File: src/rtl/jborrowskip_subtractor_seq.sv
// Multi-cycle borrow-skip subtractor: Y = A - B - borrowin, one BLOCK-bit slice per clock.
// Ports: clk, reset (sync, active-high); in_valid/in_ready + A, B, borrowin in;
//        out_valid/out_ready + Y, borrowout, skip_count out.
module jborrowskip_subtractor_seq #(
  parameter int WIDTH = 8,
  parameter int BLOCK = 4,
  localparam int NBLK = WIDTH / BLOCK,
  localparam int SCW  = $clog2(NBLK + 1),
  localparam int IW   = (NBLK > 1) ? $clog2(NBLK) : 1
) (
  input  logic             clk,
  input  logic             reset,
  input  logic             in_valid,
  output logic             in_ready,
  input  logic [WIDTH-1:0] A,
  input  logic [WIDTH-1:0] B,
  input  logic             borrowin,
  output logic             out_valid,
  input  logic             out_ready,
  output logic [WIDTH-1:0] Y,
  output logic             borrowout,
  output logic [SCW-1:0]   skip_count
);

  if (WIDTH % BLOCK != 0) begin : g_chk
    $error("WIDTH must be a multiple of BLOCK");
  end

  typedef enum logic [1:0] {
    S_IDLE,
    S_CALC,
    S_DONE
  } state_e;

  state_e           state_q, state_d;
  logic [IW-1:0]    idx_q, idx_d;
  logic [WIDTH-1:0] a_q, a_d;
  logic [WIDTH-1:0] b_q, b_d;
  logic             bor_q, bor_d;
  logic [WIDTH-1:0] y_q, y_d;
  logic             bo_q, bo_d;
  logic [SCW-1:0]   sc_q, sc_d;

  logic [BLOCK-1:0] s_a, s_b, s_d;
  logic             s_rb, s_skip, s_bout;
  logic             accept, last;

  // Current slice: explicit ripple chain plus the skip
  // bypass taken when every bit pair is equal (a-b == 0).
  always_comb begin
    s_a  = a_q[idx_q*BLOCK +: BLOCK];
    s_b  = b_q[idx_q*BLOCK +: BLOCK];
    s_d  = '0;
    s_rb = bor_q;
    for (int i = 0; i < BLOCK; i++) begin
      s_d[i] = s_a[i] ^ s_b[i] ^ s_rb;
      s_rb   = (~s_a[i] & s_b[i])
             | (~(s_a[i] ^ s_b[i]) & s_rb);
    end
    s_skip = &(~(s_a ^ s_b));
    s_bout = s_skip ? bor_q : s_rb;
  end

  assign last = (idx_q == IW'(NBLK - 1));

  always_comb begin
    state_d = state_q;
    idx_d   = idx_q;
    a_d     = a_q;
    b_d     = b_q;
    bor_d   = bor_q;
    y_d     = y_q;
    bo_d    = bo_q;
    sc_d    = sc_q;

    out_valid = (state_q == S_DONE);
    in_ready  = (state_q == S_IDLE)
              | ((state_q == S_DONE) & out_ready);
    accept    = in_valid & in_ready;

    unique case (state_q)
      S_IDLE: ;
      S_CALC: begin
        y_d[idx_q*BLOCK +: BLOCK] = s_d;
        bor_d = s_bout;
        if (s_skip) sc_d = sc_q + SCW'(1);
        if (last) begin
          bo_d    = s_bout;
          state_d = S_DONE;
        end else begin
          idx_d = idx_q + IW'(1);
        end
      end
      S_DONE: begin
        if (out_ready) state_d = S_IDLE;
      end
      default: state_d = S_IDLE;
    endcase

    // Acceptance (IDLE, or DONE with the result taken)
    // overrides the hold/return-to-idle above.
    if (accept) begin
      a_d     = A;
      b_d     = B;
      bor_d   = borrowin;
      idx_d   = '0;
      y_d     = '0;
      bo_d    = 1'b0;
      sc_d    = '0;
      state_d = S_CALC;
    end
  end

  always_ff @(posedge clk) begin
    if (reset) begin
      state_q <= S_IDLE;
      idx_q   <= '0;
      a_q     <= '0;
      b_q     <= '0;
      bor_q   <= 1'b0;
      y_q     <= '0;
      bo_q    <= 1'b0;
      sc_q    <= '0;
    end else begin
      state_q <= state_d;
      idx_q   <= idx_d;
      a_q     <= a_d;
      b_q     <= b_d;
      bor_q   <= bor_d;
      y_q     <= y_d;
      bo_q    <= bo_d;
      sc_q    <= sc_d;
    end
  end

  assign Y          = y_q;
  assign borrowout  = bo_q;
  assign skip_count = sc_q;

endmodule

File: config.mk
export PLATFORM = asap7
export DESIGN_NAME = jborrowskip_subtractor_seq
export DESIGN_NICKNAME = d
export VERILOG_FILES = /design/src/rtl/jborrowskip_subtractor_seq.sv
export SDC_FILE = /design/constraint.sdc
export NUM_CORES = 1
export LEC_CHECK = 0
export BUFFER_PORTS_ARGS = -buffer_cell BUFx2_ASAP7_75t_R
export CAP_MARGIN = 5
export CORE_MARGIN = 0.5
export CORE_UTILIZATION = 56
export CORNER = WC
export DETAILED_ROUTE_END_ITERATION = 6
export PLACE_DENSITY = 0.86
export SETUP_SLACK_MARGIN = 5.0
export SYNTH_ARGS = -nofsm -noshare
export SYNTH_HDL_FRONTEND = slang
export SYNTH_SLANG_ARGS = --single-unit
File: constraint.sdc
# times in ps, capacitances in fF
create_clock -name clk -period 720 [get_ports clk]
set_clock_uncertainty 10 [all_clocks]
set_input_delay 72 -clock clk [delete_from_list [all_inputs] [get_ports clk]]
set_output_delay 72 -clock clk [all_outputs]
set_load 1 [all_outputs]
---- After elaboration in Yosys (flattened, before gate mapping) ----
Index checks and enable logic that the tools add are counted.
cells by class
  $add $sub $neg .......................... 3
  eq/ne operators ......................... 7
  shift operators ......................... 4
  multiplexer cells ....................... 9
  bitwise operators ....................... 34
  reductions and logical operators ........ 8
operators with widths
  kind                                                   count
  negation 3 -> 34 bit                                   1
  variable shift 4 x 34 -> 8 bit (first input constant)  1
  indexed part select 4 x 34 -> 8 bit                    1
  indexed part select 8 x 4 -> 4 bit                     2
  bitwise AND 1 bit                                      10
  NOT 1 bit                                              9
  bitwise mux 8 bit                                      1
  bitwise XOR 1 bit                                      8
  one-hot mux 2 bit (3 select lines)                     1
  AND reduction 3 bit                                    2
  two-way mux 1 bit                                      5
  bitwise OR 1 bit                                       5
  AND reduction 5 bit                                    1
  two-way mux 2 bit                                      2
  != test 2 bit (second input constant)                  2
  NOT 4 bit                                              1
  AND reduction 4 bit                                    1
  bitwise XOR 4 bit                                      1
  != test 3 x 1 -> 1 bit (second input constant)         1
  != test 3 bit (second input constant)                  1
  adder 2 x 1 -> 2 bit (second input constant)           1
  == test 2 x 1 -> 1 bit (second input constant)         1
  == test 2 bit (second input constant)                  1
  logical NOT 2 bit                                      1
  5 further kinds                                        5
word-level totals
  flip-flop bits (word level) ............. 31

---- Logic depth before layout (Yosys ltp) ----
Gate-level depths: netlist (run 1).
  depth after elaboration ................. 14
  gate-level depth with buffers ........... 13
  gate-level depth less buffers ........... 11

---- Least setup slack after synthesis (run 1) ----
No wires, ideal clock.
  kind .................................... register -> register
  start ................................... register idx_q
  end ..................................... register y_q[7] (netlist: Y[7])
  library setup time ...................... 26.9 ps
  arrival ................................. 517.6 ps
  required time ........................... 683.1 ps
  path slack .............................. 165.5 ps
  stages on the path, launching flop included .. 13
  cell sequence ........................... DFFHQNx1 -> BUFx3 -> BUFx2 -> NAND2x1 -> OA21x2 -> FAx1 -> INVx1 -> FAx1 -> FAx1 -> INVx1 -> FAx1 -> OA211x2 -> BUFx6f
between the ends
  longest elaborated chain between the ends .. 12
  elaborated cells on any way between the ends .. 29
  classes of those cells .................. add/sub: 1; shift: 4; mux: 1; bitwise: 23
RTL lines
  what                                                          RTL line  text
  start, declared                                               36        logic [IW-1:0] idx_q, idx_d;
  start signal, assigned                                        126       idx_q <= idx_d;
  indexed part select 8 x 4 -> 4 bit, on equally long branches  51, 52
  bitwise XOR 1 bit                                             56, 58
  NOT 1 bit                                                     58        | (~(s_a[i] ^ s_b[i]) & s_rb);
  bitwise AND 1 bit                                             58
  bitwise OR 1 bit                                              58
  bitwise AND 1 bit                                             58
  bitwise OR 1 bit                                              58
  bitwise AND 1 bit                                             58
  bitwise OR 1 bit                                              58
  bitwise XOR 1 bit                                             56        s_d[i] = s_a[i] ^ s_b[i] ^ s_rb;
  indexed part select 4 x 34 -> 8 bit                           84        y_d[idx_q*BLOCK +: BLOCK] = s_d;
  bitwise mux 8 bit (*)                                         84
  end signal, assigned                                          130       y_q <= y_d;
  end, declared                                                 40        logic [WIDTH-1:0] y_q, y_d;
Mark *: on every way between the ends. The rest lies on a longest branch, timed or not.
A chain may end at the register's enable or synchronous reset.

---- Worst setup path in the final report (run 1) ----
  start ................................... register idx_q
  end ..................................... register y_q[3] (netlist: Y[3])
The elaborated chain is that of the path after synthesis.

==> results of run 1 <==
-- per-stage QoR --
stage          hold slack (ps)  power [mW]  instances  setup WS [ps]
3_5_place_dp              82.5      0.0729        244            190
5_1_grt                   16.9      0.0977        253            160
3_3_place_gp              82.8      0.0727        244            198
6_report                  20.3      0.0947        253            182
2_1_floorplan             53.3      0.0730        197            166
4_1_cts                   19.4      0.0948        253            182
-- synth_stat cells --
| cell | count |
|---|---|
| AND2x2 | 7 |
| AOI21x1 | 3 |
| DFFHQNx1 | 31 |
| AO21x1 | 8 |
| XNOR2x2 | 8 |
| BUFx6f | 8 |
| NAND2x1 | 28 |
| AND4x1 | 3 |
| INVx2 | 1 |
| AND2x4 | 1 |
| INVx1 | 24 |
| OR3x1 | 3 |
| BUFx3 | 16 |
| BUFx2 | 11 |
| AND3x1 | 5 |
| OR2x2 | 1 |
| NAND2x2 | 1 |
| FAx1 | 4 |
| AO21x2 | 1 |
| OA211x2 | 26 |
| OA21x2 | 6 |
| OA222x2 | 1 |
-- critical path: cells and delay by family, from the launching register on --
kind | cells | cell delay (ps)
AND/OR/NAND/NOR | 1 | 44
adder cells (fa/ha/maj) | 3 | 157
buffers and inverters | 2 | 98
flip-flops | 1 | 110
AO/OA/AOI/OAI | 2 | 95
-- layout make-up --
class	instances	area, um2	share of cell area (%)
Sequential cell	31	9.04	34.4
Multi-Input combinational cell	106	11.5	43.8
Inverter	25	1.11	4.22
Tap cell	48	1.40	5.32
Clock buffer	8	0.671	2.55
Timing Repair Buffer	35	2.55	9.71
-- report_power, final --
group / switching (mW) / leakage (nW) / internal [mW]
logic: 0.0111 / 209 / 0.0137
registers: 0.00267 / 84.1 / 0.0436
clock network: 0.0128 / 9.43 / 0.0105
total: 0.0265 / 302 / 0.0678
-- sequential cells by signal, indices dropped and copies added (netlist names) --
name        count
Y               8
a_q             8
b_q             8
skip_count      2
state_q         2
bor_q           1
borrowout       1
idx_q           1
-- cells by family after synthesis --
group | count (synthesis) | synth area share [%]
fa+ha+maj | 4 | 3.26
flops | 31 | 36.1
xor+xnor | 8 | 5.13
compound gates | 45 | 19.9
buf+inv | 60 | 17.9
simple gates | 49 | 17.8
-- path summary, 6_finish.rpt --
path                      start       endpoint  slack, ps  cells past startpoint
setup reg to reg          idx_q           Y[3]        182                      8
hold / removal            reset     state_q[0]         20                      3
hold reg to reg   skip_count[1]  skip_count[1]        105                      2
setup / recovery          idx_q           Y[3]        182                      8
-- metal layers --
metal / vias up / global-route usage (%) / share of wire (%)
M7: - / 0 / 0
M6: 0 / 0 / 0
M5: 0 / 2.27 / 3.2
M4: 19 / 3.24 / 7.7
M3: 71 / 14.2 / 45
M2: 784 / 18.0 / 43
M1: 625 / - / -
-- cells in the final DEF (no fill, tap or decap), drive strengths merged --
cell	netlist	layout
OA222	1	1
DFFHQN	31	31
BUF	35	43
NAND2	29	29
AOI21	3	3
OA211	26	26
INV	25	25
OA21	6	6
AND3	5	5
FA	4	4
AO21	9	9
AND4	3	3
AND2	8	8
OR3	3	3
XNOR2	8	8
OR2	1	1
==> flow_summary.json, run 1 <==
{
  "timing.final.hold_violations": 0,
  "number_of_instances_in_the_synthesized_netlist": 197,
  "remaining_drc_errors": 0,
  "cts_setup_buffers": 0,
  "finalCritPeriodShare_pct": 74.7,
  "wl_m4_um": 26,
  "tritoncts_clock_tree": "done",
  "crit_path_cell_trace": "BUFx2 -> AND2x2 -> AO21x1 -> FAx1 -> FAx1 -> INVx1 -> FAx1 -> OA211x2",
  "synthTopCellsByArea": "DFFHQNx1, OA211x2, NAND2x1",
  "hpwlAfterDp_um": 253,
  "post_cts.resized_instances": 0,
  "yosys.cell_types.count": 22,
  "grt_start_max_net_pins": 33,
  "m3_length_um": 154,
  "syn_area_um2": 25.0,
  "most_area_hungry_cell_type_in_the_yosys_netlist": "DFFHQNx1",
  "initial_core_util_pct": 58.2,
  "detail_route.vias_per_cell": 5.92,
  "design.core.area_um2": 43.0,
  "timing_worst_setup_path_type": "flip-flop to flip-flop",
  "yosys_register_bits": 31,
  "postRouteAntennaNets": 0,
  "max_clock_freq_mhz": 1860,
  "globalRoute.totalOverflow": 0,
  "die-height_um": 7.69,
  "diodes": 0,
  "hold_path_class": "input port to flip-flop",
  "synth.avg_cell_area_um2": 0.127,
  "final_core_utilization_pct": 61.1,
  "placed_cell_area_um2": 25.5,
  "worstSkewPairLatency_ps": 74,
  "iteration_0_drc_markers": 34,
  "worst_slew_margin_rel_pct": 36.6,
  "grt_util_all_layers_pct": 7.74,
  "num_io_pins": 34,
  "run_status": "finished, final reports clean",
  "cts-root-to-sink-buffers": 2,
  "yosysSeqAreaShare_pct": 36.1,
  "crit_path_top_delay_cell": "DFFHQNx1",
  "vdd_drop_max_v": 0.000833,
  "detailedRoute.firstPassIterationCount": 4,
  "max_cap_viol_count": 0,
  "area.growth.synth_to_final_pct": 5.01,
  "filler_cell_count": 208,
  "worst_path_fanout_max": 14,
  "critical_path_arrival_ps": 579,
  "fin_area_um2": 26.3,
  "rsz0062_at_grt": "false",
  "die_area_um2": 59.1,
  "layout-drive-gt1-share_pct": 46.8,
  "avgRoutedWirePerCell_um": 1.34,
  "gp_congestion": 0.490,
  "wl_m2_um": 147,
  "power_density_mw_per_mm2": 3600,
  "quantity_of_hold_fixing_buffers_added_after_cts": 1,
  "drt-total-wl_um": 339,
  "critical_path_required_ps": 762,
  "first_global_vias": 1400,
  "route.vias.total": 1499,
  "path_clk_slew_ps": 45,
  "htree_levels": 2,
  "worst_setup_path_end_kind": "flip-flop",
  "syn-num-nets": 222,
  "clock-sinks": 31,
  "cp-start-kind": "flip-flop",
  "floorplan.die.width_um": 7.69,
  "power_leakage_nw": 302,
  "synth_warnings": 1,
  "slowest_delay_ps": 110,
  "nNetsFinal": 229,
  "std_cell_rows": 24,
  "fin_tns_setup_ps": 0,
  "timing.final.max_slew_violations": 0,
  "yosys.area.top_type_share_pct": 36.1,
  "first_pass_grt_wire_length_um": 566,
  "tritoncts.num_buffers": 5,
  "period_needed_ps": 538,
  "numPortBuffers": 33,
  "setup_viol_count_final": 0,
  "max_slew.worst_pin.slew_ps": 203,
  "critical_path.most_common_cell": "FAx1",
  "ctsRootBufferMaster": "BUFx2"
}
Power figures use the tool's default switching activity.
==> run 2: changes to the inputs <==
==> constraint.sdc (replaced) <==
# times in ps, capacitances in fF
create_clock -name clk -period 550 [get_ports clk]
set_clock_uncertainty 10 [all_clocks]
set_input_delay 55 -clock clk [delete_from_list [all_inputs] [get_ports clk]]
set_output_delay 55 -clock clk [all_outputs]
set_load 1 [all_outputs]
==> flow_summary.json, run 2 (synthesized netlist as in run 1, its figures left out) <==
{
  "std_cell_rows": 24,
  "path_clk_slew_ps": 43,
  "remaining_drc_errors": 0,
  "slowest_delay_ps": 103,
  "clock-sinks": 31,
  "detailedRoute.firstPassIterationCount": 4,
  "floorplan.die.width_um": 7.69,
  "hold_path_class": "input port to flip-flop",
  "tritoncts.num_buffers": 5,
  "timing_worst_setup_path_type": "flip-flop to flip-flop",
  "timing.final.ws_setup_ps": 39.3,
  "detail_route.vias_per_cell": 5.77,
  "max_clock_freq_mhz": 1960,
  "ctsRootBufferMaster": "BUFx2",
  "layout_common_cells": "BUFx2, DFFHQNx1, NAND2x1",
  "route.vias.total": 1500,
  "detailedPlace.worstSlack_ps": 32.8,
  "initial_core_util_pct": 58.2,
  "pwr-share-seq_pct": 48.6,
  "switching_share_pct": 28.0,
  "setup_viol_count_final": 0,
  "post_cts.resized_instances": 0,
  "die_area_um2": 59.1,
  "avgRoutedWirePerCell_um": 1.33,
  "filler_cell_count": 225,
  "power_density_mw_per_mm2": 4630,
  "die-height_um": 7.69,
  "cts-root-to-sink-buffers": 2,
  "clock_power_share_pct": 24.4,
  "fin_tns_setup_ps": 0,
  "iteration_0_drc_markers": 31,
  "drt-total-wl_um": 347,
  "worstSkewPairLatency_ps": 74,
  "gp_congestion": 0.490,
  "nNetsFinal": 236,
  "worst_setup_slack_for_register_to_register_paths_ps": 39,
  "grt_util_all_layers_pct": 8.23,
  "r2r_end": "Y[3]",
  "critical_path_arrival_ps": 554,
  "timing.final.max_slew_violations": 0,
  "crit_path_cell_trace": "AND2x2 -> AO21x1 -> FAx1 -> INVx1 -> FAx1 -> FAx1 -> INVx1 -> FAx1 -> OA211x2",
  "first_pass_grt_wire_length_um": 597,
  "hpwlAfterDp_um": 260,
  "postRouteAntennaNets": 0,
  "internal_power_uw": 89.6,
  "htree_levels": 2,
  "grt_start_max_net_pins": 29,
  "power_leakage_nw": 316,
  "rsz0062_at_grt": "false",
  "crit_path_top_delay_cell": "DFFHQNx1",
  "worst_slew_margin_rel_pct": 47.9,
  "tritoncts_clock_tree": "done",
  "reg2reg_depth": 9,
  "layout-drive-gt1-share_pct": 48.6,
  "timing.final.hold_violations": 0,
  "period_needed_ps": 511,
  "power_frac_comb_pct": 27.0,
  "holdPathStages": 2,
  "crit-reg2reg-launch": "b_q[0]",
  "vdd_drop_max_v": 0.00100,
  "globalRoute.totalOverflow": 0,
  "max_slew.worst_pin.slew_ps": 167,
  "worst_setup_path_end_kind": "flip-flop",
  "p_sw_uw": 34.9,
  "max_cap_viol_count": 0,
  "timing.hold.worst.start": "A[2]",
  "num_io_pins": 34,
  "critical_path_required_ps": 593,
  "run_status": "finished, final reports clean",
  "finalCritPeriodShare_pct": 92.9,
  "final_common_cell": "BUFx2",
  "worst_path_fanout_max": 3,
  "cp-start-kind": "flip-flop",
  "critical_path.most_common_cell": "FAx1",
  "worstHoldEndpoint": "a_q[2]",
  "diodes": 0,
  "first_global_vias": 1480,
  "numPortBuffers": 33,
  "design.core.area_um2": 43.0,
  "area.growth.synth_to_final_pct": 7.69
}
-- run 2: cell types whose count changed in the layout (fill, tap and decap cells not counted), sizes merged --
cell  delta
BUF      +7
-- run 2: power groups by stage --
stage               registers (mW)  clock network [mW]  logic, mW
floorplan                   0.0623                   0     0.0332
global placement            0.0628                   0     0.0328
detailed placement          0.0628                   0     0.0331
CTS                         0.0607              0.0310     0.0333
global route                0.0609              0.0328     0.0357
finish                      0.0607              0.0305     0.0337
-- run 2: repair_timing --
action                                  in CTS  in global routing
endpoints found under the hold margin        1                  1
hold buffers                                 2                  1
setup buffers                                0                  2
endpoints found under the setup margin       0                  3
-- run 2: critical path, delay by kind of cell (launching register included) --
family          cells  cell delay, ps
fa+ha+maj           4             186
compound gates      2              92
flops               1             103
buf+inv             2              55
simple gates        1              44
-- run 2: layout make-up --
cell class	instances	area [um2]	area share, %
clock buffer	8	0.671	2.49
multi-input combinational	106	11.5	42.7
tap	48	1.40	5.19
timing repair buffer	42	3.22	12.0
sequential	31	9.04	33.5
inverter	25	1.11	4.11
-- run 2: worst max-delay path by stage --
stage           end   start  depth (start not counted)  slack, ps
6_report       Y[3]  b_q[0]                          9         39
5_1_grt        Y[3]  b_q[0]                          9          7
4_1_cts        Y[3]   idx_q                         10         28
3_5_place_dp   Y[3]   idx_q                         10         33
3_3_place_gp   Y[7]   idx_q                         10         44
2_1_floorplan  Y[7]   idx_q                         12          7
-- run 2: stage by stage --
step	std cells	total power [mW]	instance area [um2]	hold slack, ps	util, %
after CTS	257	0.125	26.7	2.32	62.0
after global placement	247	0.0956	25.9	65.5	60.1
after detailed placement	247	0.0959	25.9	64.7	60.1
after floorplan	197	0.0955	25.0	36.3	-
final	260	0.125	27.0	14.5	62.6
after global routing	260	0.129	27.0	6.44	62.6
-- run 2: metal layers --
layer / global-route usage (%) / part of all wire (%) / wire [um] / vias up
M7: 0 / 0 / 0 / -
M6: 0 / 0 / 0 / 0
M5: 2.42 / 2.9 / 10 / 0
M4: 3.38 / 8.6 / 30 / 19
M3: 16.0 / 47 / 164 / 78
M2: 18.1 / 41 / 142 / 765
M1: - / - / - / 638
==> run 3: changes to the inputs <==
==> constraint.sdc (replaced) <==
# times in ps, capacitances in fF
create_clock -name clk -period 550 [get_ports clk]
set_clock_uncertainty 10 [all_clocks]
set_input_delay 27.5 -clock clk [delete_from_list [all_inputs] [get_ports clk]]
set_output_delay 27.5 -clock clk [all_outputs]
set_load 1 [all_outputs]
==> flow_summary.json, run 3 (synthesized netlist as in run 1, its figures left out) <==
{
  "run_status": "finished, final reports clean",
  "period_needed_ps": 512,
  "m3_length_um": 195,
  "post_cts.resized_instances": 0,
  "tritoncts_clock_tree": "done",
  "worst_slew_margin_rel_pct": 46.0,
  "tritoncts.num_buffers": 5,
  "final_core_utilization_pct": 65.9,
  "numPortBuffers": 33,
  "final.hold.worst_slack_ps": 12.1,
  "avgRoutedWirePerCell_um": 1.38,
  "worst_setup_path_end_kind": "flip-flop",
  "crit-reg2reg-launch": "idx_q",
  "num_io_pins": 34,
  "reg2reg_depth": 9,
  "cp-start-kind": "flip-flop",
  "remaining_drc_errors": 0,
  "crit_path_end": "Y[3]",
  "power_leakage_nw": 335,
  "floorplan.die.width_um": 7.69,
  "worst_setup_sp": "idx_q",
  "filler_cell_count": 220,
  "placedCellCount": 247,
  "first_pass_grt_wire_length_um": 650,
  "hold_path_class": "input port to flip-flop",
  "critical_path_required_ps": 594,
  "internal_power_uw": 91.0,
  "route.vias.total": 1611,
  "worst_setup_slack_for_register_to_register_paths_ps": 38,
  "pwr-share-seq_pct": 47.7,
  "wl_m2_um": 146,
  "gp_congestion": 0.490,
  "die-height_um": 7.69,
  "std_cell_rows": 24,
  "worstSkewPairLatency_ps": 75,
  "clock_power_share_pct": 24.2,
  "worst_path_fanout_max": 3,
  "max_clock_freq_mhz": 1950,
  "ctsRootBufferMaster": "BUFx2",
  "timing_worst_setup_path_type": "flip-flop to flip-flop",
  "design.core.area_um2": 43.0,
  "hpwlAfterDp_um": 260,
  "nNetsFinal": 255,
  "power_frac_comb_pct": 28.1,
  "switching_share_pct": 28.2,
  "fin_area_um2": 28.3,
  "grt_start_max_net_pins": 29,
  "first_global_vias": 1574,
  "layout_common_cells": "BUFx2, DFFHQNx1, NAND2x1",
  "layout-drive-gt1-share_pct": 52.8,
  "clock-sinks": 31,
  "vdd_drop_max_v": 0.00101,
  "setup_viol_count_final": 0,
  "postRouteAntennaNets": 0,
  "globalRoute.totalOverflow": 0,
  "wl_m4_um": 34,
  "final_common_cell": "BUFx2",
  "power_density_mw_per_mm2": 4490,
  "timing.final.max_slew_violations": 0,
  "grt_util_all_layers_pct": 9.00,
  "fin_tns_setup_ps": 0,
  "r2r_end": "Y[3]",
  "critical_path_arrival_ps": 556,
  "iteration_0_drc_markers": 44,
  "max_cap_viol_count": 0,
  "diodes": 0,
  "timing.final.hold_violations": 0,
  "placed_cell_area_um2": 25.9,
  "rsz0062_at_grt": "false",
  "drt-total-wl_um": 386,
  "final-instance-count-excl-fill": 279,
  "finalCritPeriodShare_pct": 93.1,
  "path_clk_slew_ps": 44,
  "initial_core_util_pct": 58.2,
  "detailedRoute.firstPassIterationCount": 4,
  "cts-root-to-sink-buffers": 2,
  "p_sw_uw": 35.9,
  "max_slew.worst_pin.slew_ps": 173,
  "area.growth.synth_to_final_pct": 13.2,
  "htree_levels": 2,
  "die_area_um2": 59.1,
  "detail_route.vias_per_cell": 5.77
}
run 3: cell count changes in the layout (fill, tap and decap cells not counted), sizes merged:
cell	previous run	this run
BUF	50	69
run 3: per-stage QoR:
step                      setup slack [ps]  power [mW]
after floorplan                       7.16      0.0955
after global placement                43.6      0.0956
after detailed placement              32.8      0.0959
after CTS                             28.0       0.127
after global routing                  7.45       0.132
final                                 38.0       0.127
run 3: how the worst min path moves through the flow:
stage               slack [ps]  cells past startpoint  start    endpoint
floorplan                    9                      1  reset  state_q[0]
global placement            38                      2  reset  state_q[0]
detailed placement          37                      2  reset  state_q[0]
CTS                         11                      3   A[2]      a_q[2]
global route                 6                      3   B[7]      b_q[7]
finish                      12                      3   A[2]      a_q[2]
run 3: worst max-delay path, cell delays in order, from the launching register on:
cell and delay (ps):
DFFHQNx1 98, BUFx2 43, OA21x2 41, FAx1 35, INVx1 28, FAx1 44
FAx1 39, INVx1 28, FAx1 71, OA211x2 55
run 3: metal layers:
layer  track usage (%)  share of wire, %  vias to the layer above
M1                   -                 -                      676
M2                18.8                38                      829
M3                18.6                51                       84
M4                3.67               8.8                       22
M5                2.34               2.3                        0
M6                   0                 0                        0
M7                   0                 0                        -
run 3: area by class of cell:
cell class	instances	area, um2	area share, %
clock buffers	8	0.671	2.37
inverters	25	1.11	3.91
flip-flops and latches	31	9.04	31.9
multi-input cells	106	11.5	40.6
repair buffers	61	4.61	16.3
well taps	48	1.40	4.94
run 3: power groups by stage:
stage,clock [mW],sequential [mW],combinational [mW]
2_1_floorplan,0,0.0623,0.0332
3_3_place_gp,0,0.0628,0.0328
3_5_place_dp,0,0.0628,0.0331
4_1_cts,0.0310,0.0607,0.0352
5_1_grt,0.0330,0.0610,0.0377
6_report,0.0308,0.0607,0.0357
run 3: timing repair:
action                                  CTS  global route
hold endpoints to repair                 19             0
hold buffers                             22             0
endpoints found under the setup margin    0             3
setup buffers                             0             2
